**src/rtl/wb_port_arbiter.sv**
```systemverilog
// Register-file write-port arbiter: round-robin between the ALU and load paths,
// presenting one registered write per cycle and counting contention cycles.
module wb_port_arbiter #(
  parameter int DATA_W = 16,
  parameter int ADDR_W = 3,
  parameter int CNT_W  = 8
) (
  input  logic              clk,
  input  logic              reset,
  input  logic              alu_valid,
  input  logic [ADDR_W-1:0] alu_rd,
  input  logic [DATA_W-1:0] alu_data,
  output logic              alu_ready,
  input  logic              mem_valid,
  input  logic [ADDR_W-1:0] mem_rd,
  input  logic [DATA_W-1:0] mem_data,
  output logic              mem_ready,
  input  logic              rf_busy,
  output logic              wb_en,
  output logic [ADDR_W-1:0] wb_rd,
  output logic [DATA_W-1:0] wb_data,
  output logic [CNT_W-1:0]  conflict_cnt
);

  typedef enum logic {
    PREF_MEM = 1'b0,
    PREF_ALU = 1'b1
  } pref_t;

  pref_t             pref_q, pref_d;
  logic              wb_en_q, wb_en_d;
  logic [ADDR_W-1:0] wb_rd_q, wb_rd_d;
  logic [DATA_W-1:0] wb_data_q, wb_data_d;
  logic [CNT_W-1:0]  cnt_q, cnt_d;

  logic both_valid;
  logic alu_acc, mem_acc;

  assign both_valid = alu_valid & mem_valid;

  // Readies are gated by reset so nothing is accepted while it is held low.
  always_comb begin
    alu_ready = 1'b0;
    mem_ready = 1'b0;
    if (reset && !rf_busy) begin
      if (both_valid) begin
        alu_ready = (pref_q == PREF_ALU);
        mem_ready = (pref_q == PREF_MEM);
      end else begin
        alu_ready = alu_valid;
        mem_ready = mem_valid;
      end
    end
  end

  assign alu_acc = alu_valid & alu_ready;
  assign mem_acc = mem_valid & mem_ready;

  always_comb begin
    pref_d    = pref_q;
    wb_en_d   = 1'b0;
    wb_rd_d   = wb_rd_q;
    wb_data_d = wb_data_q;
    cnt_d     = cnt_q;
    if (mem_acc) begin
      pref_d    = PREF_ALU;
      wb_en_d   = (mem_rd != '0);
      wb_rd_d   = mem_rd;
      wb_data_d = mem_data;
    end else if (alu_acc) begin
      pref_d    = PREF_MEM;
      wb_en_d   = (alu_rd != '0);
      wb_rd_d   = alu_rd;
      wb_data_d = alu_data;
    end
    // Contention counts even while the register file is busy; saturates.
    if (both_valid && (cnt_q != {CNT_W{1'b1}})) begin
      cnt_d = cnt_q + 1'b1;
    end
  end

  always_ff @(posedge clk or negedge reset) begin
    if (!reset) begin
      pref_q    <= PREF_MEM;
      wb_en_q   <= 1'b0;
      wb_rd_q   <= '0;
      wb_data_q <= '0;
      cnt_q     <= '0;
    end else begin
      pref_q    <= pref_d;
      wb_en_q   <= wb_en_d;
      wb_rd_q   <= wb_rd_d;
      wb_data_q <= wb_data_d;
      cnt_q     <= cnt_d;
    end
  end

  assign wb_en        = wb_en_q;
  assign wb_rd        = wb_rd_q;
  assign wb_data      = wb_data_q;
  assign conflict_cnt = cnt_q;

endmodule
```
**config.mk**
```make
export PLATFORM = asap7
export DESIGN_NAME = wb_port_arbiter
export DESIGN_NICKNAME = d
export VERILOG_FILES = /design/src/rtl/wb_port_arbiter.sv
export SDC_FILE = /design/constraint.sdc
export NUM_CORES = 1
export LEC_CHECK = 0
export ABC_AREA = 1
export BUFFER_PORTS_ARGS = -buffer_cell BUFx2_ASAP7_75t_R
export CORE_MARGIN = 0.75
export CORE_UTILIZATION = 40
export CORNER = BC
export CTS_CLUSTER_SIZE = 14
export DETAILED_ROUTE_END_ITERATION = 6
export GPL_TIMING_DRIVEN = 1
export PLACE_DENSITY = 0.72
export SLEW_MARGIN = 10
export SYNTH_ARGS = -nofsm -noshare
export SYNTH_HDL_FRONTEND = slang
export SYNTH_SLANG_ARGS = --single-unit
```
**constraint.sdc**
```tcl
# times in ps, capacitances in fF
create_clock -name clk -period 200 [get_ports clk]
set_input_delay 40 -clock clk [delete_from_list [all_inputs] [get_ports clk]]
set_output_delay 40 -clock clk [all_outputs]
set_load 2 [all_outputs]
```
==> results.yml, run 1 <==
detailed_routing:
  drc: 0
  dr_wl_m4_um: 48
  wl_per_cell_um: 1.42
  m3_length_um: 258
  wl_um: 520
  first_pass_iters: 2
  viasPerCell: 5.37
  antenna_left: 0
  dr_total_vias: 1966
  drt_iter0_markers: 19
  wl_m2_um: 186
clocking:
  cts-root-buf: "BUFx2"
  clkTransAtPathRegs_ps: 20
  cts_tree: "done"
  clock-sinks: 29
  numCtsBuffers: 5
  cts.htree.levels: 2
  worstSkewPairLatency_ps: 36
  cts_hold_buf: 0
  cts_buffer_depth: 2
final_layout:
  area_growth_pct: 32.8
  fillers: 371
  drive_gt1_frac: 0.389
  antenna-diode-count: 0
  final_util: 0.541
  layout.nets: 349
logic_synthesis:
  syn_inst: 195
  syn_area_um2: 27.1
  synth.ff_latch_count: 29
  ys_seq_area_frac: 0.406
  syn_avg_cell_area_um2: 0.139
  yosys_warnings: 1
  synth_top_area_frac: 0.406
  synth_cell_types: 25
  synth_area_leaders: "DFFASRHQNx1, OAI21x1, NOR2x1, NAND2x2, NAND2x1"
  ys.flop_type: "DFFASRHQNx1"
  async_flop_share: 1.00
  synth.largest_area_cell: "DFFASRHQNx1"
status:
  status: "finished clean"
worst_setup_path:
  cp-start-kind: "register"
  end_kind: "output pin"
  slowest_stage: "DFFASRHQNx1"
  crit_chain: "AO21x1, OR2x2, INVx2, BUFx3"
  arrival_ps: 152
  cpLargestDelayFamily: "flip-flops"
  crit_buf_inv: 2
  worstSetupPathType: "reg2out"
  max_stage_delay_ps: 50
  cp.required_ps: 160
  crit_fanout: 3
timing:
  whs_ps: 14.5
  tightest_slew_ps: 64.4
  period_needed_ps: 192
  finalSetupViolCount: 0
  max_freq_mhz: 5200
  tns_ps: 0
  slew_headroom: 0.799
  rsz0062_at_grt: "no"
  min_period_over_period: 0.961
  slew_viol_final: 0
  timing_hold_violations_final: 0
  skew_ps: 2.23
floorplan:
  design.core.area_um2: 66.5
  rows: 30
  die_x_um: 9.73
  io_pins: 73
  dieArea_um2: 94.7
  start_util: 0.408
  dieHeight_um: 9.73
power:
  irDropWorstVdd_v: 0.00535
  cellPowerDensity_nw_per_um2: 23400
  leakagePower_nw: 17.5
global_routing:
  grt_use_total: 0.0713
  grt_pass1_vias: 2069
  grt_max_degree: 30
  grt_pass1_wl_um: 875
  grt_overflow: 0
placement:
  hpwl_um: 432
  port_buffers: 72
  place_congestion: 0.553
worst_hold_path:
  min_path_type: "in2reg"
job:
  max_cap_violations: 0
[registers in the layout (all words and copies together), names as in the netlist]
signal        cells
wb_data          16
conflict_cnt      8
wb_rd             3
pref_q            1
wb_en             1
[cell usage after synthesis (2+ instances only)]
cell	count
BUFx2	2
OAI21x1	44
AND2x2	4
BUFx12f	2
DFFASRHQNx1	29
BUFx3	2
AOI21x1	3
NOR3x1	2
INVx1	35
NAND2x2	12
XOR2x2	5
NOR2x1	24
NAND2x1	18
INVx2	2
[where the power goes]
part           internal, W  switching [W]
sequential        0.000271      0.0000444
combinational     0.000178       0.000212
clock            0.0000623      0.0000739
[worst paths after layout]
kind | slack, ps | start | depth (start not counted) | endpoint
worst max-delay path | 8 | pref_q | 4 | alu_ready
worst min-delay path | 15 | mem_data[1] | 3 | wb_data[1]
worst max register to register | 22 | conflict_cnt[0] | 6 | conflict_cnt[0]
worst min register to register | 40 | conflict_cnt[7] | 1 | conflict_cnt[7]
max in group asynchronous | 162 | reset | 2 | conflict_cnt[1]
min in group asynchronous | 21 | reset | 2 | wb_data[0]
[per-stage QoR]
stage                     worst slack, ps  power, W  area, um^2  instances
after floorplan                      32.0  0.000597        28.3        223
after detailed placement             22.9  0.000708        35.2        357
final                                7.78  0.000841        36.0        366
after CTS                            1.54  0.000844        35.9        365
after global routing                 2.60  0.000871        36.0        366
after global placement               25.5  0.000705        35.2        357
[metal layers]
metal	share of wire	GRT usage
M7	0	0
M6	0	0
M5	0.052	0.0282
M4	0.092	0.0329
M3	0.50	0.150
M2	0.36	0.135
[timing repair]
action                                 in CTS  in global routing
gates resized for setup                     0                  2
setup endpoints to repair                   1                  1
setup buffers                               1                  1
endpoints found under the hold margin       0                  0
pin swaps                                   0                  1
[placed cells by master (no fill, tap or decap)]
cell type and count:
INVx1 34, NAND2x2 12, BUFx3 11, XOR2x2 5, OAI22x1 1, OR3x1 1
TIEHIx1 29, AO21x1 1, NOR2x2 1, XNOR2x2 1, INVx2 3, AND2x2 4
NAND2x1 18, INVx3 1, BUFx6f 1, BUFx8 1, NAND3x1 1, OAI21x1 44
OA21x2 1, AOI21x1 3, NOR3x1 2, NOR2x1 24, OR2x2 1, BUFx2 77
DFFASRHQNx1 29
[logic make-up after synthesis]
logic type,Yosys count,share of synthesized area
DFF,29,0.406
buffers and inverters,45,0.100
xor gates and xnor gates,6,0.0355
and+or+nand+nor,64,0.243
AOI/OAI and AO/OA,50,0.215
other,1,0.00161
[worst min-delay path: cells and delay by family]
family                 cells  cell delay (ps)
buffers and inverters      1               11
AOI/OAI and AO/OA          1                6
and+or+nand+nor            1                8
[final cells by class]
type                            instances  area (um^2)  area share
Tap cell                               60         1.75      0.0486
Clock buffer                            7        0.612      0.0170
Multi-Input combinational cell        120         13.4       0.371
Inverter                               38         1.74      0.0482
Sequential cell                        29         11.0       0.305
Tie cell                               29         1.27      0.0352
Timing Repair Buffer                   83         6.28       0.175
Power figures use the tool's default switching activity.
==> run 2: changes to the inputs <==
clock period = 225 ps   (was 200 ps; I/O delays follow)
==> run 2 against run 1 <==
  * Non-clock buffer count is 5 lower
  * Register-to-register slack better by 24 ps
  * Core utilization fell by 0.83 points
  * Sequential share of layout area increased by 0.48 points
  * Sequential power down 11%
  * Critical path type unchanged
  * Largest cell class unchanged
  * Highest routed layer unchanged
==> results.yml, run 2 (synthesized netlist as in run 1, its figures left out) <==
status:
  status: "finished clean"
timing:
  timing_hold_violations_final: 0
  fin_ws_ps: 21.7
  tightest_slew_ps: 80.1
  rsz0062_at_grt: "no"
  min_period_over_period: 0.904
  slew_headroom: 0.750
  skew_ps: 2.69
  finalSetupViolCount: 0
  tns_ps: 0
  period_needed_ps: 203
  max_freq_mhz: 4920
  slew_viol_final: 0
final_layout:
  layout.nets: 344
  drive_gt1_frac: 0.377
  area_growth_pct: 30.8
  antenna-diode-count: 0
  final_common_cell: "BUFx2"
  fillers: 372
  mostFrequentLayoutCells: "BUFx2, OAI21x1, INVx1"
  largest_reg_flops: 16
floorplan:
  die_x_um: 9.73
  dieArea_um2: 94.7
  rows: 30
  design.core.area_um2: 66.5
  io_pins: 73
  dieHeight_um: 9.73
  start_util: 0.408
power:
  cellPowerDensity_nw_per_um2: 20600
  power.total_w: 0.000729
  irDropWorstVdd_v: 0.00488
  leakagePower_nw: 16.9
detailed_routing:
  viasPerCell: 5.48
  drc: 0
  first_pass_iters: 4
  drt_iter0_markers: 27
  dr_total_vias: 1983
  wl_per_cell_um: 1.40
  antenna_left: 0
  wl_um: 507
worst_setup_path:
  arrival_ps: 158
  cp.required_ps: 180
  end_kind: "output pin"
  crit_chain: "AO21x1, OR2x2, INVx1, BUFx2"
  cpLargestDelayFamily: "flip-flops"
  reg2reg_to: "conflict_cnt[0]"
  max_stage_delay_ps: 52
  worstSetupPathType: "reg2out"
  r2r_slack_ps: 45
  cp-start-kind: "register"
  slowest_stage: "DFFASRHQNx1"
  crit_fanout: 3
  crit_buf_inv: 2
  timing.rr.start: "conflict_cnt[0]"
  reg2regPathDepth: 6
clocking:
  numCtsBuffers: 5
  cts-root-buf: "BUFx2"
  cts-resized-gates: 0
  clock-sinks: 29
  worstSkewPairLatency_ps: 36
  clkTransAtPathRegs_ps: 19
  cts_tree: "done"
  cts.htree.levels: 2
  cts_buffer_depth: 2
  cts_hold_buf: 0
  post-cts-setup-buffers: 0
job:
  max_cap_violations: 0
placement:
  hpwl_um: 411
  place_congestion: 0.539
  port_buffers: 72
  pre_cts_slack_ps: 39.5
global_routing:
  grt_max_degree: 30
  grt_pass1_wl_um: 876
  grt_pass1_vias: 2088
  grt_use_total: 0.0704
  grt_overflow: 0
worst_hold_path:
  hold_depth: 3
  whs_endpoint: "wb_data[9]"
  min_path_type: "in2reg"
  min_from: "mem_data[9]"
## run 2: cell type report
type / count / area, um^2 / share of cell area
multi-input cells: 120 / 13.4 / 0.377
flip-flops and latches: 29 / 11.0 / 0.310
repair buffers: 78 / 5.77 / 0.163
well taps: 60 / 1.75 / 0.0494
clock buffers: 8 / 0.583 / 0.0165
inverters: 38 / 1.72 / 0.0485
tie cells: 29 / 1.27 / 0.0358
## run 2: stage by stage
| stage | util | instances | hold slack [ps] | instance area, um^2 |
|---|---|---|---|---|
| after floorplan | - | 223 | 28.1 | 28.3 |
| after global placement | 0.524 | 354 | 40.3 | 34.9 |
| after detailed placement | 0.524 | 354 | 40.6 | 34.9 |
| after CTS | 0.533 | 362 | 19.7 | 35.4 |
| after global routing | 0.533 | 362 | 18.0 | 35.4 |
| final | 0.533 | 362 | 20.6 | 35.4 |
## run 2: worst max-delay path by stage
stage / from / end / slack (ps) / cells past startpoint
3_3_place_gp: reset / wb_data[7] / 40 / 8
6_report: pref_q / alu_ready / 22 / 4
2_1_floorplan: conflict_cnt[0] / conflict_cnt[0] / 57 / 6
3_5_place_dp: reset / wb_data[0] / 39 / 8
4_1_cts: pref_q / alu_ready / 20 / 4
5_1_grt: pref_q / alu_ready / 15 / 4
## run 2: layer usage
layer / vias up / GRT usage / wire [um]
M1: 776 / - / -
M3: 130 / 0.143 / 250
M4: 44 / 0.0329 / 52
M5: 0 / 0.0252 / 25
M2: 1033 / 0.141 / 178
M6: 0 / 0 / 0
M7: - / 0 / 0
## run 2: worst min-delay path: cells and delay by family
| family | cells | cell delay (ps) |
|---|---|---|
| buffers and inverters | 1 | 11 |
| and+or+nand+nor | 1 | 8 |
| AOI/OAI and AO/OA | 1 | 6 |
## run 2: power by group
group / internal (W) / total (W) / switching, W / leakage (nW)
clock network: 0.0000467 / 0.000110 / 0.0000632 / 0.348
logic: 0.000153 / 0.000339 / 0.000186 / 13.2
registers: 0.000241 / 0.000280 / 0.0000390 / 3.35
total: 0.000441 / 0.000729 / 0.000288 / 16.9
==> run 3: changes to the inputs <==
--- a/config.mk
+++ b/config.mk
@@ -11,4 +11,5 @@
 export CORE_UTILIZATION = 40
 export CORNER = BC
+export CTS_BUF_LIST = BUFx8_ASAP7_75t_R
 export CTS_CLUSTER_SIZE = 14
 export DETAILED_ROUTE_END_ITERATION = 6
==> constraint.sdc (replaced) <==
# times in ps, capacitances in fF
create_clock -name clk -period 225 [get_ports clk]
set_input_delay 22.5 -clock clk [delete_from_list [all_inputs] [get_ports clk]]
set_output_delay 22.5 -clock clk [all_outputs]
set_load 2 [all_outputs]
==> run 3 against run 2 <==
  * Routed wire length shrank 0.20%
  * Non-clock buffer count shrank 1
  * Fmax shrank 0.16%
  * First-iteration DRC count shrank 37%
  * Final area grew 0.95%
  * Die area is the same
  * Clock power grew 57%
  * Core utilization grew 0.50 points
  * Worst setup slack lost 0.33 ps
  * Worst hold slack lost 20 ps
==> results.yml, run 3 (synthesized netlist as in run 1, its figures left out) <==
final_layout:
  final_area_um2: 35.8
  final_util: 0.538
  fillers: 392
  largest_reg_flops: 16
  layout.nets: 343
  final_common_cell: "BUFx2"
  mostFrequentLayoutCells: "BUFx2, OAI21x1, INVx1"
  antenna-diode-count: 0
  area_growth_pct: 32.0
  drive_gt1_frac: 0.365
global_routing:
  grt_pass1_wl_um: 876
  grt_pass1_vias: 2076
  top_usage_layer: "M2"
  grtUsagem3: 0.139
  grt_use_total: 0.0711
  grt_use_m2: 0.141
  grt_max_degree: 30
  m4_usage: 0.0359
  grt_overflow: 0
worst_setup_path:
  max_stage_delay_ps: 50
  crit_buf_inv: 2
  crit_chain: "OAI21x1, NOR2x1, BUFx3, BUFx2"
  end_kind: "output pin"
  slowest_stage: "DFFASRHQNx1"
  arrival_ps: 181
  crit_fanout: 20
  cp-start-kind: "register"
  reg2regPathDepth: 6
  worstSetupPathType: "reg2out"
  path_depth: 4
  cp.required_ps: 203
  cpLargestDelayFamily: "buffers and inverters"
clocking:
  cts-resized-gates: 0
  cts_hold_buf: 0
  cts_buffer_depth: 2
  clkTransAtPathRegs_ps: 10
  numCtsBuffers: 5
  cts_tree: "done"
  cts-root-buf: "BUFx8"
  worstSkewPairLatency_ps: 35
  cts.htree.levels: 2
  clock-sinks: 29
  post-cts-setup-buffers: 0
power:
  cellPowerDensity_nw_per_um2: 22200
  power.total_w: 0.000793
  irDropWorstVdd_v: 0.00551
  leakagePower_nw: 17.3
detailed_routing:
  wl_um: 506
  antenna_left: 0
  wl_per_cell_um: 1.40
  drt_iter0_markers: 17
  viasPerCell: 5.41
  first_pass_iters: 2
  drc: 0
  dr_total_vias: 1953
floorplan:
  die_x_um: 9.73
  dieArea_um2: 94.7
  dieHeight_um: 9.73
  start_util: 0.408
  rows: 30
  design.core.area_um2: 66.5
  io_pins: 73
timing:
  max_freq_mhz: 4910
  min_period_over_period: 0.905
  period_needed_ps: 204
  slew_headroom: 0.736
  rsz0062_at_grt: "no"
  finalSetupViolCount: 0
  whs_ps: 0.777
  slew_viol_final: 0
  skew_ps: 1.66
  timing_hold_violations_final: 0
  tightest_slew_ps: 84.4
  tns_ps: 0
placement:
  port_buffers: 72
  place_congestion: 0.541
  hpwl_um: 405
  placed_cell_area_um2: 34.8
worst_hold_path:
  hold_depth: 3
  min_path_type: "in2reg"
job:
  max_cap_violations: 0
status:
  status: "finished clean"
-- run 3: cell count changes in the layout (fill, tap and decap cells not counted), sizes merged --
cell  delta
BUF      -4
INV      +3
-- run 3: worst register-to-register path: stages, from the launching register on --
cell and delay [ps]:
DFFASRHQNx1 56, NOR2x2 20, NAND2x1 16, INVx1 12
NAND2x2 14, NAND2x2 17, XOR2x2 28
-- run 3: layer usage --
layer / vias to the layer above / routed length (um)
M2: 1014 / 190
M6: 0 / 0
M5: 0 / 32
M3: 118 / 234
M7: - / 0
M4: 47 / 50
M1: 774 / -
-- run 3: final cells by class --
cell class	count	area, um^2	area share
tie cells	29	1.27	0.0355
clock buffers	5	0.875	0.0244
repair buffers	77	5.69	0.159
well taps	60	1.75	0.0489
inverters	38	1.72	0.0481
clock inverters	3	0.131	0.00367
multi-input cells	120	13.4	0.373
flip-flops and latches	29	11.0	0.307
-- run 3: report_power, final --
part           total, W  internal (W)  switching [W]  leakage (nW)
Combinational  0.000338      0.000152       0.000186          13.1
Clock          0.000173      0.000103      0.0000696         0.810
Sequential     0.000282      0.000243      0.0000390          3.35
Total          0.000793      0.000499       0.000294          17.3
-- run 3: worst paths after layout --
| kind | slack, ps | end | from |
|---|---|---|---|
| setup / recovery | 21 | mem_ready | pref_q |
| hold / removal | 0.8 | wb_data[15] | mem_data[15] |
| setup reg to reg | 49 | conflict_cnt[0] | conflict_cnt[0] |
| hold reg to reg | 41 | conflict_cnt[7] | conflict_cnt[7] |
| max in group asynchronous | 202 | conflict_cnt[7] | reset |
| min in group asynchronous | 5 | wb_data[11] | reset |
-- run 3: per-stage QoR --
| step | setup slack, ps | std cells |
|---|---|---|
| final | 21.4 | 361 |
| after global routing | 17.0 | 361 |
| after CTS | 21.8 | 361 |
| after detailed placement | 49.8 | 353 |
| after global placement | 52.3 | 353 |
| after floorplan | 57.0 | 223 |
